$ cat src/rtl/gauss_pkg.sv
// ============================================================================
// Module      : gauss_pkg
// Description : Shared constants, FSM state type and helpers for the 5-tap
//               Gaussian row filter sequencer.
// Revision    : 1.0 - initial release
// ============================================================================
`default_nettype none

package gauss_pkg;

  localparam int WIDTH      = 640;
  localparam int COL_W      = 13;
  localparam int NORM_SHIFT = 4;
  localparam int N_TAPS     = 5;
  localparam int PIX_W      = 8;
  localparam int ACC_W      = 19;
  localparam int TAP_W      = 3;
  localparam int COEF_W     = N_TAPS * PIX_W;
  localparam int COLX_W     = COL_W + 1;

  localparam logic [COL_W-1:0] LAST_COL = COL_W'(WIDTH - 1);
  localparam logic [TAP_W-1:0] LAST_TAP = TAP_W'(N_TAPS - 1);

  typedef enum logic [1:0] {
    IDLE  = 2'd0,
    RUN   = 2'd1,
    DRAIN = 2'd2,
    DONE  = 2'd3
  } state_t;

  // Source column for a tap: c + tap - 2, clamped so edge pixels are replicated.
  function automatic logic [COL_W-1:0] clamp_col(input logic [COL_W-1:0] col,
                                                 input logic [TAP_W-1:0] tap);
    logic [COLX_W-1:0] pos;
    logic [COLX_W-1:0] off;
    pos = {1'b0, col} + {{(COLX_W - TAP_W){1'b0}}, tap};
    off = pos - COLX_W'(2);
    if (pos < COLX_W'(2)) begin
      clamp_col = '0;
    end else if (off > {1'b0, LAST_COL}) begin
      clamp_col = LAST_COL;
    end else begin
      clamp_col = off[COL_W-1:0];
    end
  endfunction

  function automatic logic [PIX_W-1:0] coef_sel(input logic [COEF_W-1:0] coefs,
                                                input logic [TAP_W-1:0]  tap);
    case (tap)
      3'd0:    coef_sel = coefs[7:0];
      3'd1:    coef_sel = coefs[15:8];
      3'd2:    coef_sel = coefs[23:16];
      3'd3:    coef_sel = coefs[31:24];
      3'd4:    coef_sel = coefs[39:32];
      default: coef_sel = '0;
    endcase
  endfunction

endpackage

`default_nettype wire

$ cat src/rtl/gauss_row_seq_if.sv
// ============================================================================
// Module      : gauss_row_seq_if
// Description : Control, line-buffer read and filtered-row write signals of
//               the Gaussian row sequencer.
// Revision    : 1.0 - initial release
// ============================================================================
`default_nettype none

interface gauss_row_seq_if;
  import gauss_pkg::*;

  logic               start;
  logic               en_gauss;
  logic [COEF_W-1:0]  gauss_coef;
  logic [COL_W-1:0]   rd_col;
  logic [PIX_W-1:0]   pix_in;
  logic               wr_en;
  logic [COL_W-1:0]   wr_col;
  logic [PIX_W-1:0]   wr_data;
  logic               busy;
  logic               done;

  modport master (
    input  start, en_gauss, gauss_coef, pix_in,
    output rd_col, wr_en, wr_col, wr_data, busy, done
  );

  modport slave (
    output start, en_gauss, gauss_coef, pix_in,
    input  rd_col, wr_en, wr_col, wr_data, busy, done
  );

endinterface

`default_nettype wire

$ cat src/rtl/gauss_mac.sv
// ============================================================================
// Module      : gauss_mac
// Description : Tap multiplier, 19-bit load/accumulate register, normalising
//               shift and 8-bit saturation for the Gaussian row filter.
// Revision    : 1.0 - initial release
// ============================================================================
`default_nettype none

module gauss_mac
  import gauss_pkg::*;
(
  input  logic              clk,
  input  logic              rst,
  input  logic              vld,
  input  logic [TAP_W-1:0]  tap,
  input  logic [PIX_W-1:0]  pix,
  input  logic [COEF_W-1:0] coefs,
  output logic [PIX_W-1:0]  sat_data
);

  logic [ACC_W-1:0]     acc_q;
  logic [ACC_W-1:0]     acc_d;
  logic [ACC_W-1:0]     norm;
  logic [2*PIX_W-1:0]   prod;
  logic [PIX_W-1:0]     coef;

  // sat_data reflects the accumulator value being written this cycle, so the
  // tap-4 result is available to register in the same edge as the accumulate.
  always_comb begin
    coef  = coef_sel(coefs, tap);
    prod  = {{PIX_W{1'b0}}, pix} * {{PIX_W{1'b0}}, coef};
    acc_d = acc_q;
    if (vld) begin
      if (tap == '0) begin
        acc_d = {{(ACC_W - 2*PIX_W){1'b0}}, prod};
      end else begin
        acc_d = acc_q + {{(ACC_W - 2*PIX_W){1'b0}}, prod};
      end
    end
    norm = acc_d >> NORM_SHIFT;
    if (norm > ACC_W'(255)) begin
      sat_data = '1;
    end else begin
      sat_data = norm[PIX_W-1:0];
    end
  end

  always_ff @(posedge clk or posedge rst) begin
    if (rst) begin
      acc_q <= '0;
    end else begin
      acc_q <= acc_d;
    end
  end

endmodule

`default_nettype wire

$ cat src/rtl/gauss_row_seq.sv
// ============================================================================
// Module      : gauss_row_seq
// Description : Row sequencer for the 5-tap Gaussian filter: issues clamped
//               tap reads, drives the MAC and writes one byte per column.
//               Optional build macro GAUSS_BYPASS_EN adds a pass-through mode
//               selected by en_gauss=0 at start.
// Revision    : 1.0 - initial release
// ============================================================================
`default_nettype none

module gauss_row_seq
  import gauss_pkg::*;
(
  input  logic            clk,
  input  logic            rst,
  gauss_row_seq_if.master bus
);

  state_t             state_q, state_d;
  logic [TAP_W-1:0]   tap_q, tap_d;
  logic [COL_W-1:0]   col_q, col_d;
  logic               drain_q, drain_d;
  logic               byp_q, byp_d;
  logic               busy_q, busy_d;
  logic               done_q, done_d;

  logic               vld_q, vld_d;
  logic [TAP_W-1:0]   tap_dly_q, tap_dly_d;
  logic [COL_W-1:0]   col_dly_q, col_dly_d;

  logic               wr_en_q, wr_en_d;
  logic [COL_W-1:0]   wr_col_q, wr_col_d;
  logic [PIX_W-1:0]   wr_data_q, wr_data_d;

  logic               issue;
  logic               byp_wr;
  logic               mac_vld;
  logic               mac_last;
  logic [PIX_W-1:0]   mac_data;

`ifndef GAUSS_BYPASS_EN
  logic unused_en_gauss;
  assign unused_en_gauss = bus.en_gauss;
`endif

  always_comb begin
    state_d = state_q;
    tap_d   = tap_q;
    col_d   = col_q;
    drain_d = drain_q;
    byp_d   = byp_q;
    case (state_q)
      IDLE: begin
        if (bus.start) begin
          state_d = RUN;
          tap_d   = '0;
          col_d   = '0;
`ifdef GAUSS_BYPASS_EN
          byp_d   = ~bus.en_gauss;
`else
          byp_d   = 1'b0;
`endif
        end
      end
      RUN: begin
        if (byp_q || tap_q == LAST_TAP) begin
          tap_d = '0;
          if (col_q == LAST_COL) begin
            state_d = DRAIN;
            col_d   = '0;
            // Bypass has a single-cycle pipeline, so it needs one drain cycle.
            drain_d = byp_q;
          end else begin
            col_d = col_q + COL_W'(1);
          end
        end else begin
          tap_d = tap_q + TAP_W'(1);
        end
      end
      DRAIN: begin
        if (drain_q) begin
          state_d = DONE;
          drain_d = 1'b0;
        end else begin
          drain_d = 1'b1;
        end
      end
      DONE: begin
        state_d = IDLE;
        byp_d   = 1'b0;
      end
      default: state_d = IDLE;
    endcase
    busy_d = (state_d != IDLE);
    done_d = (state_d == DONE);
  end

  always_comb begin
    issue     = (state_q == RUN);
    vld_d     = issue;
    tap_dly_d = tap_q;
    col_dly_d = col_q;
    byp_wr    = byp_q & vld_q;
    mac_vld   = vld_q & ~byp_q;
    mac_last  = mac_vld & (tap_dly_q == LAST_TAP);
    wr_en_d   = mac_last;
    wr_col_d  = wr_col_q;
    wr_data_d = wr_data_q;
    if (mac_last || byp_wr) begin
      wr_col_d = col_dly_q;
    end
    if (mac_last) begin
      wr_data_d = mac_data;
    end else if (byp_wr) begin
      wr_data_d = bus.pix_in;
    end
  end

  assign bus.rd_col  = issue ? (byp_q ? col_q : clamp_col(col_q, tap_q)) : '0;
  assign bus.wr_en   = wr_en_q | byp_wr;
  assign bus.wr_col  = byp_wr ? col_dly_q : wr_col_q;
  assign bus.wr_data = byp_wr ? bus.pix_in : wr_data_q;
  assign bus.busy    = busy_q;
  assign bus.done    = done_q;

  always_ff @(posedge clk or posedge rst) begin
    if (rst) begin
      state_q   <= IDLE;
      tap_q     <= '0;
      col_q     <= '0;
      drain_q   <= 1'b0;
      byp_q     <= 1'b0;
      busy_q    <= 1'b0;
      done_q    <= 1'b0;
      vld_q     <= 1'b0;
      tap_dly_q <= '0;
      col_dly_q <= '0;
      wr_en_q   <= 1'b0;
      wr_col_q  <= '0;
      wr_data_q <= '0;
    end else begin
      state_q   <= state_d;
      tap_q     <= tap_d;
      col_q     <= col_d;
      drain_q   <= drain_d;
      byp_q     <= byp_d;
      busy_q    <= busy_d;
      done_q    <= done_d;
      vld_q     <= vld_d;
      tap_dly_q <= tap_dly_d;
      col_dly_q <= col_dly_d;
      wr_en_q   <= wr_en_d;
      wr_col_q  <= wr_col_d;
      wr_data_q <= wr_data_d;
    end
  end

  gauss_mac u_mac (
    .clk      (clk),
    .rst      (rst),
    .vld      (mac_vld),
    .tap      (tap_dly_q),
    .pix      (bus.pix_in),
    .coefs    (bus.gauss_coef),
    .sat_data (mac_data)
  );

endmodule

`default_nettype wire

$ cat src/flat_wrapper.sv
// flat-port wrapper written by rule: the top's interface ports become plain ports
module gauss_row_seq_flat import gauss_pkg::*;
  (clk, rst, bus_start, bus_en_gauss, bus_gauss_coef, bus_pix_in, bus_rd_col, bus_wr_en, bus_wr_col, bus_wr_data, bus_busy, bus_done);
  gauss_row_seq_if bus_i ();
  input  logic clk;
  input  logic rst;
  input wire logic [$bits(bus_i.start)-1:0] bus_start;
  input wire logic [$bits(bus_i.en_gauss)-1:0] bus_en_gauss;
  input wire logic [$bits(bus_i.gauss_coef)-1:0] bus_gauss_coef;
  input wire logic [$bits(bus_i.pix_in)-1:0] bus_pix_in;
  output wire logic [$bits(bus_i.rd_col)-1:0] bus_rd_col;
  output wire logic [$bits(bus_i.wr_en)-1:0] bus_wr_en;
  output wire logic [$bits(bus_i.wr_col)-1:0] bus_wr_col;
  output wire logic [$bits(bus_i.wr_data)-1:0] bus_wr_data;
  output wire logic [$bits(bus_i.busy)-1:0] bus_busy;
  output wire logic [$bits(bus_i.done)-1:0] bus_done;
  assign bus_i.start = bus_start;
  assign bus_i.en_gauss = bus_en_gauss;
  assign bus_i.gauss_coef = bus_gauss_coef;
  assign bus_i.pix_in = bus_pix_in;
  assign bus_rd_col = bus_i.rd_col;
  assign bus_wr_en = bus_i.wr_en;
  assign bus_wr_col = bus_i.wr_col;
  assign bus_wr_data = bus_i.wr_data;
  assign bus_busy = bus_i.busy;
  assign bus_done = bus_i.done;
  gauss_row_seq u_core (.clk(clk), .rst(rst), .bus(bus_i));
endmodule
$ cat config.mk
export PLATFORM = ihp-sg13g2
export DESIGN_NAME = gauss_row_seq_flat
export DESIGN_NICKNAME = d
export VERILOG_FILES = /design/src/rtl/gauss_pkg.sv /design/src/rtl/gauss_row_seq_if.sv /design/src/rtl/gauss_mac.sv /design/src/rtl/gauss_row_seq.sv /design/src/flat_wrapper.sv
export SDC_FILE = /design/constraint.sdc
export NUM_CORES = 1
export LEC_CHECK = 0
export BUFFER_PORTS_ARGS = -buffer_cell sg13g2_buf_2
export CAP_MARGIN = 20
export CORE_MARGIN = 25
export CORE_UTILIZATION = 63
export CTS_CLUSTER_SIZE = 4
export DETAILED_ROUTE_END_ITERATION = 12
export GPL_TIMING_DRIVEN = 0
export PLACE_DENSITY = 0.84
export SYNTH_ARGS = -nofsm -noshare
export SYNTH_HDL_FRONTEND = slang
export SYNTH_SLANG_ARGS = --single-unit
$ cat constraint.sdc
create_clock -name clk -period 5.55 [get_ports clk]
set_input_delay 0.8325 -clock clk [delete_from_list [all_inputs] [get_ports clk]]
set_output_delay 0.8325 -clock clk [all_outputs]
set_load 0.05 [all_outputs]
==> results.cfg, run 1 <==
[worst_setup_path]
r2r-start = u_core.tap_dly_q[2]
cp.required_ns = 5.71
reg2reg_slack_ns = 0.30
crit_top_cell = buf_2
cpLargestDelayFamily = buffers and inverters
startpoint = u_core.tap_dly_q[2]
path_buf_inv = 15
slowest_stage = dfrbpq_1
cp_slowest_stage_delay_ns = 0.20
worstPathArrival_ns = 5.41
end_kind = register
worst_setup_path_start_kind = register
crit_path_max_fanout = 8
worst-setup-path-type = reg2reg

[synth]
syn_avg_cell_area_sq_um = 12.8
synth_top_area_share_pct = 24.6
ys_warn_count = 1
synth_area_leader_cell = dfrbpq_1
synthTopCellsByArea = dfrbpq_1 (25%), mux2_1 (6.9%), xnor2_1 (6.8%)
ys_seq_area_share_pct = 24.6
yosys_most_used_dff = dfrbpq_1
ys_ff_latch = 79
synth_cell_type_count = 39
synthCells = 1230
syn_area_sq_um = 15800

[cts]
cts_buffer_depth = 2
clk_pin_slew_ns = 0.03
cts_max_level = 4
clock_sinks = 79
cts_buffers = 17
holdBufCountCts = 0
cts_tree = built
clock_latency_ns = 0.30
cts-root-buf = buf_8

[sta]
drv_fanout = 1
slew_headroom_pct = 63.4
setup_ws_ns = 0.299
finalSetupViolations = 0
fin_crit_sh_pct = 94.6
worst_slew_pin_slew_ns = 0.919
slew_viol_final = 0
max_freq_mhz = 190
fin_crit_ns = 5.25
skew_ns = 0.00992
hold_violations = 0

[drt]
wirelength_mm = 36.7
drtIter0Drc = 650
viasPerCell = 6.72
drc = 0
wl_per_cell_um = 25.9
drtAntennaViolNets = 0
num_vias = 9517
firstDrtPassIters = 5

[min_path]
hold_class = reg2reg
hold_start = u_core.col_dly_d[4]

[place]
place_hpwl_mm = 28.2
place.gp.congestion = 0.563
dp.cells = 1374
portBuffers = 78
dp_slack_ns = -0.306

[layout]
layout_commonest_cell = buf_1
num_antenna_cells = 0
final_util_pct = 73.5
layout.cells.non_filler = 1416
layout.nets = 1469
syn_to_final_growth_pct = 13.7
final_cell_mix = buf_1 (135), nand2_1 (130), nor2_1 (109), a21oi_1 (106), buf_2 (106)
num-fill-cells = 1152
final_layout_size_suffix_gt1_share_pct = 12.6

[grt]
grt_max_degree = 17
grt_use_total_pct = 11.1
grt_pass1_vias = 9117
grt_pass1_wl_mm = 57.3
grt_overflow = 0
antenna_found_initial = 0

[power]
p_comb_share_pct = 51.3
swShare_pct = 36.3
p_seq_share_pct = 28.9
p_clk_share_pct = 19.8
p_per_area_nw_per_um2 = 173
power.leakage_uw = 0.523
finalPower_uw = 3110
p_int_uw = 1980
peakVddDrop_mv = 2.13
p_sw_uw = 1130

[run]
drv_cap = 0

[die]
core_sq_um = 24400
ios = 89
dieArea_sq_um = 43300
die_x_um = 208
rows = 41
taps = 0
initial_core_util_pct = 64.6
die_h_um = 208

[run_status]
violations = fanout limit
outcome = finished, violations left
## cells by family (layout without fill, tap and decap cells)
logic type	Yosys count	in the layout	synth area share [%]
AOI/OAI and AO/OA	312	312	20.4
other	1	3	0.0460
DFF	79	79	24.6
xor gates and xnor gates	116	116	10.7
muxes	61	61	7.03
and+or+nand+nor	504	504	28.6
buffers and inverters	157	341	8.69
## flip-flops by register name, summed over array words and instances (netlist names)
signal / count
u_core.bus.done: 1
u_core.state_q: 2
u_core.col_dly_q: 13
u_core.col_dly_d: 13
u_core.tap_dly_d: 3
u_core.drain_q: 1
u_core.u_mac.acc_q: 19
u_core.wr_col_q: 13
u_core.vld_q: 1
u_core.bus.busy: 1
u_core.wr_en_q: 1
u_core.wr_data_q: 8
u_core.tap_dly_q: 3
## worst paths after layout
path / endpoint / cells after the start
max: u_core.wr_data_q[6] / 37
min: u_core.col_dly_q[4] / 0
max reg2reg: u_core.wr_data_q[6] / 37
min reg2reg: u_core.col_dly_q[4] / 0
max in group asynchronous: u_core.col_dly_q[2] / 6
min in group asynchronous: u_core.wr_data_q[6] / 3
## cells in the mapped netlist, types with 4 or more instances
master and n:
nor4_1 7, buf_2 12, a21oi_2 6, and4_1 20
a21oi_1 106, and2_1 33, nand3b_1 7, nand4_1 26
or2_1 15, xnor2_1 74, buf_4 12, nor3_1 29
nor3_2 4, nand2_1 131, a22oi_1 52, xor2_1 42
buf_1 63, o21ai_1 87, mux2_1 60, nor4_2 4
nand2_2 6, a221oi_1 23, a21o_1 38, dfrbpq_1 79
buf_8 9, nand3_1 51, nor2_1 110, nor2b_1 16
and3_1 10, inv_1 56, nand2b_1 21, or3_1 8
## power groups by stage
stage	clock, uW	combinational, uW	sequential, uW
5_1_grt	641	1740	905
3_3_place_gp	0	1430	904
6_report	614	1590	899
3_5_place_dp	0	1500	903
2_1_floorplan	0	1190	921
4_1_cts	619	1520	899
## final cells by class
class	instances	area (sq um)	area share [%]
multi-input cells	993	10500	58.8
flip-flops and latches	79	3870	21.6
repair buffers	166	1370	7.66
plain buffers	98	1050	5.83
clock buffers	17	749	4.18
inverters	59	327	1.82
tie cells	3	21.8	0.121
clock inverters	1	5.44	0.0304
## through the flow
step	setup TNS [ns]	hold slack [ns]	instance area (sq um)
6_report	0	0.203	17900
5_1_grt	-0.0482	0.206	17900
4_1_cts	0	0.207	17700
3_5_place_dp	-2.20	0.194	17000
3_3_place_gp	0	0.196	16500
2_1_floorplan	0	0.191	15800
## per-layer routing
layer	vias to the layer above	routed length (um)	track usage [%]
Metal1	4709	-	-
Metal2	4367	17600	27.1
Metal4	11	2340	0.185
Metal3	430	16600	18.2
Metal5	-	65	0
## what timing repair did
action | in CTS | in global routing
pin swaps | 2 | 13
setup endpoints to repair | 8 | 13
gates resized for setup | 1 | 12
setup buffers | 2 | 22
Note: power is estimated with default switching activity, not from simulation.
==> run 2, diff against run 1 <==
--- a/config.mk
+++ b/config.mk
@@ -8,11 +8,11 @@
 export BUFFER_PORTS_ARGS = -buffer_cell sg13g2_buf_2
 export CAP_MARGIN = 20
 export CORE_MARGIN = 25
-export CORE_UTILIZATION = 63
+export CORE_UTILIZATION = 55
 export CTS_CLUSTER_SIZE = 4
 export DETAILED_ROUTE_END_ITERATION = 12
 export GPL_TIMING_DRIVEN = 0
-export PLACE_DENSITY = 0.84
+export PLACE_DENSITY = 0.75
 export SYNTH_ARGS = -nofsm -noshare
 export SYNTH_HDL_FRONTEND = slang
 export SYNTH_SLANG_ARGS = --single-unit
==> run 2 against run 1 <==
The run still ends with fanout limit unresolved. Combinational power hardly changed. Clock power is 0.7% lower. Final cell count is 0.21% higher. Die area is 11% higher.
==> results.cfg, run 2 (synthesis gave the netlist of run 1 again) <==
[worst_setup_path]
critPathCapture = u_core.wr_data_q[7]
startpoint = bus_pix_in[0]
rr_worst_depth = 38
end_kind = register
worst-setup-path-type = in2reg
crit_path_max_fanout = 8
crit_top_cell = buf_1
worst_setup_path_start_kind = input port
worstPathArrival_ns = 5.38
r2r-start = u_core.tap_dly_q[1]
r2r-end = u_core.wr_data_q[7]
cp.required_ns = 5.71
slowest_stage = a21oi_1
reg2reg_slack_ns = 0.38
cp_slowest_stage_delay_ns = 0.24

[drt]
firstDrtPassIters = 5
viasPerCell = 6.45
drtAntennaViolNets = 0
wirelength_mm = 34.8
drtIter0Drc = 612
wl_per_cell_um = 24.5
drc = 0
num_vias = 9146

[sta]
finalSetupViolations = 0
fin_crit_ns = 5.22
finalSetupTns_ns = 0
worst_slew_pin_slew_ns = 0.929
slew_viol_final = 0
drv_fanout = 1
fin_crit_sh_pct = 94.1
max_freq_mhz = 191
setup_ws_ns = 0.326
slew_headroom_pct = 62.9
skew_ns = 0.00570
hold_violations = 0
worst_hold_slack_ns = 0.201

[layout]
num_antenna_cells = 0
final_layout_size_suffix_gt1_share_pct = 12.4
final_cell_mix = buf_1 (140), nand2_1 (131), nor2_1 (109), a21oi_1 (105), buf_2 (103)
regMostFlops = u_core.u_mac.acc_q
largest_register_ff_count = 19
syn_to_final_growth_pct = 13.9
layout_commonest_cell = buf_1
layout.nets = 1472

[power]
peakVddDrop_mv = 5.34
p_per_area_nw_per_um2 = 171
power.leakage_uw = 0.734
finalPower_uw = 3080

[grt]
grt_pass1_vias = 9079
grt_overflow = 0
grt_pass1_wl_mm = 55.3
grt_max_degree = 17
antenna_found_initial = 0
grt_use_total_pct = 9.46

[cts]
cts_buffers = 17
clock_sinks = 79
cts-root-buf = buf_8
clock_latency_ns = 0.29
cts_buffer_depth = 2
cts_max_level = 4
holdBufCountCts = 0
clk_pin_slew_ns = 0.03
cts_tree = built

[run_status]
outcome = finished, violations left
violations = fanout limit

[place]
place_hpwl_mm = 27.8
portBuffers = 78
dp_slack_ns = -0.296
place.gp.congestion = 0.560

[min_path]
hold_class = reg2reg

[die]
initial_core_util_pct = 56.3
ios = 89
die_x_um = 219
core_sq_um = 28000
taps = 0
die_h_um = 219
rows = 44
dieArea_sq_um = 48100

[run]
drv_cap = 0
run 2: worst min path at each step:
| stage | slack (ns) | from | to | cells past startpoint |
|---|---|---|---|---|
| 2_1_floorplan | 0.19 | u_core.col_dly_d[0] | u_core.col_dly_q[0] | 0 |
| 3_3_place_gp | 0.19 | u_core.col_dly_d[1] | u_core.col_dly_q[1] | 0 |
| 3_5_place_dp | 0.19 | u_core.col_dly_d[1] | u_core.col_dly_q[1] | 0 |
| 4_1_cts | 0.20 | u_core.col_dly_d[2] | u_core.col_dly_q[2] | 0 |
| 5_1_grt | 0.20 | u_core.col_dly_d[1] | u_core.col_dly_q[1] | 0 |
| 6_report | 0.20 | u_core.col_dly_d[1] | u_core.col_dly_q[1] | 0 |
run 2: power breakdown:
group	internal (uW)	switching (uW)
clock network	431	178
registers	864	33.0
logic	685	886
total	1980	1100
run 2: layout make-up:
class,count,area (sq um)
flip-flops and latches,79,3870
tie cells,3,21.8
clock buffers,17,749
inverters,59,327
multi-input cells,993,10500
clock inverters,1,5.44
fillers,1490,10100
plain buffers,98,1050
repair buffers,169,1390
run 2: critical path, delay by kind of cell:
family                    cells  cell delay (ns)
buffers and inverters        11             1.48
and+or+nand+nor               9             1.33
AOI/OAI and AO/OA             8             1.01
xor gates and xnor gates      3             0.52
muxes                         1             0.21
run 2: repair_timing:
| item | 4_1_cts | 5_1_grt |
|---|---|---|
| setup endpoints to repair | 8 | 13 |
| pin swaps | 2 | 16 |
| setup buffers | 2 | 24 |
| gates resized for setup | 1 | 13 |
run 2: metrics by stage:
stage               cells  instance area, sq um  utilization, %
floorplan            1232                 15800               -
CTS                  1395                 17700            63.3
global route         1419                 18000            64.1
detailed placement   1375                 17000            60.5
finish               1419                 18000            64.1
global placement     1310                 16500            58.8
run 2: layer usage:
| layer | vias up | track usage [%] | routed length, um |
|---|---|---|---|
| Metal5 | - | 0 | 20 |
| Metal4 | 4 | 0.0549 | 1340 |
| Metal3 | 269 | 16.4 | 16700 |
| Metal2 | 4164 | 21.9 | 16800 |
| Metal1 | 4709 | - | - |
==> run 3, diff against run 2 <==
--- a/config.mk
+++ b/config.mk
@@ -13,6 +13,7 @@
 export DETAILED_ROUTE_END_ITERATION = 12
 export GPL_TIMING_DRIVEN = 0
 export PLACE_DENSITY = 0.75
+export REMOVE_ABC_BUFFERS = 1
 export SYNTH_ARGS = -nofsm -noshare
 export SYNTH_HDL_FRONTEND = slang
 export SYNTH_SLANG_ARGS = --single-unit
==> run 3 against run 2 <==
The flow still finishes with violations (fanout limit). Global-route usage decreased by 0.36 points. Power decreased by 3.2%. Combinational power decreased by 7%. Hold slack improved by 0.040 ns. Register-to-register slack about the same. Non-clock buffer count decreased by 45. Largest cell class unchanged.
==> results.cfg, run 3 (synthesis gave the netlist of run 1 again) <==
[cts]
cts_max_level = 4
clk_pin_slew_ns = 0.03
clock_latency_ns = 0.30
cts_tree = built
cts_buffers = 17
clock_sinks = 79
cts-root-buf = buf_8
cts_buffer_depth = 2

[layout]
num_antenna_cells = 0
largest_register_ff_count = 19
final_area_sq_um = 17400
layout.nets = 1427
regMostFlops = u_core.u_mac.acc_q
num-fill-cells = 1554
syn_to_final_growth_pct = 10.3
final_layout_size_suffix_gt1_share_pct = 11.4
final_cell_mix = nand2_1 (129), buf_1 (115), nor2_1 (110), a21oi_1 (106), buf_2 (99)
final_util_pct = 62.1
layout_commonest_cell = nand2_1

[worst_setup_path]
cp_slowest_stage_delay_ns = 0.25
worstPathArrival_ns = 5.37
crit_top_cell = buf_1
cp.required_ns = 5.71
worst-setup-path-type = in2reg
crit_path_max_fanout = 8
slowest_stage = nor4_2
worst_setup_path_start_kind = input port
end_kind = register

[power]
p_comb_share_pct = 49.0
p_per_area_nw_per_um2 = 171
swShare_pct = 36.1
p_int_uw = 1900
peakVddDrop_mv = 5.71
p_sw_uw = 1080
power.leakage_uw = 0.751
p_clk_share_pct = 20.6
p_seq_share_pct = 30.4

[place]
dp_slack_ns = -0.413
portBuffers = 84
place_area_sq_um = 16100
place.gp.congestion = 0.572
place_hpwl_mm = 26.6

[grt]
grt_use_total_pct = 9.11
grt_pass1_vias = 8514
grt_pass1_wl_mm = 53.5
grt_overflow = 0
grt_max_degree = 17
antenna_found_initial = 0

[die]
initial_core_util_pct = 56.3
core_sq_um = 28000
die_x_um = 219
die_h_um = 219
taps = 0
ios = 89
dieArea_sq_um = 48100
rows = 44

[drt]
wl_per_cell_um = 24.8
drtIter0Drc = 560
wirelength_mm = 34.1
num_vias = 9038
viasPerCell = 6.58
wl_metal4_mm = 1.47
drtAntennaViolNets = 0
firstDrtPassIters = 5
wl_metal3_mm = 14.5
drc = 0
wl_metal2_mm = 18.1

[run]
drv_cap = 0

[sta]
drv_fanout = 1
max_freq_mhz = 192
slew_headroom_pct = 82.1
worst_hold_slack_ns = 0.241
skew_ns = 0.0121
fin_crit_ns = 5.21
finalSetupViolations = 0
slew_viol_final = 0
fin_crit_sh_pct = 93.9
worst_slew_pin_slew_ns = 0.450
finalSetupTns_ns = 0
setup_ws_ns = 0.337
hold_violations = 0

[run_status]
violations = fanout limit
outcome = finished, violations left

[min_path]
hold_class = reg2reg
==> run 3: changes by cell type in the layout (fill, tap and decap cells not counted), sizes merged <==
cell and delta:
buf -45
==> run 3: timing repair <==
item,CTS,global route
setup endpoints to repair,8,13
resized for setup,1,6
hold buffers,0,0
gates cloned,0,0
pin swaps,2,22
setup buffers,3,52
==> run 3: per-stage QoR <==
step | std cells | power (uW)
after floorplan | 1134 | 2010
after global placement | 1218 | 2230
after detailed placement | 1301 | 2300
after CTS | 1322 | 2930
after global routing | 1374 | 3160
final | 1374 | 2980
==> run 3: cell type report <==
class                      count  area, sq um  share of cell area [%]
clock buffer                  17          749                    4.31
clock inverter                 1         5.44                  0.0313
multi-input combinational    993        10500                    60.6
sequential                    79         3870                    22.2
timing repair buffer         222         1890                    10.8
inverter                      59          327                    1.88
tie                            3         21.8                   0.125
==> run 3: path summary, 6_finish.rpt <==
kind,slack [ns],startpoint,endpoint,depth (start not counted)
min reg2reg,0.24,u_core.col_dly_d[8],u_core.col_dly_q[8],0
max,0.34,bus_pix_in[1],u_core.wr_data_q[2],29
max reg2reg,0.39,u_core.tap_dly_q[2],u_core.wr_data_q[2],31
max in group asynchronous,3.72,rst,u_core.wr_col_q[8],6
min,0.24,u_core.col_dly_d[8],u_core.col_dly_q[8],0
min in group asynchronous,0.97,rst,u_core.wr_data_q[6],3
==> run 3: per-layer routing <==
layer,GRT usage [%],share of wire (%),vias to the layer above
Metal1,-,-,4622
Metal2,23.4,53,4120
Metal4,0,4.3,0
Metal5,0,0,-
Metal3,14.0,42,296
==> run 3: power by group through the flow <==
stage                     sequential, uW  clock, uW  combinational [uW]
after detailed placement             911          0                1390
after global placement               917          0                1320
after global routing                 911        640                1610
after floorplan                      930          0                1080
after CTS                            905        618                1410
final                                906        613                1460
==> run 3: critical path, delay by kind of cell <==
| kind | cells | cell delay (ns) |
|---|---|---|
| AND/OR/NAND/NOR | 8 | 1.37 |
| buffers and inverters | 8 | 1.25 |
| AO/OA/AOI/OAI | 8 | 1.00 |
| XOR/XNOR | 3 | 0.54 |
| multiplexers | 2 | 0.37 |
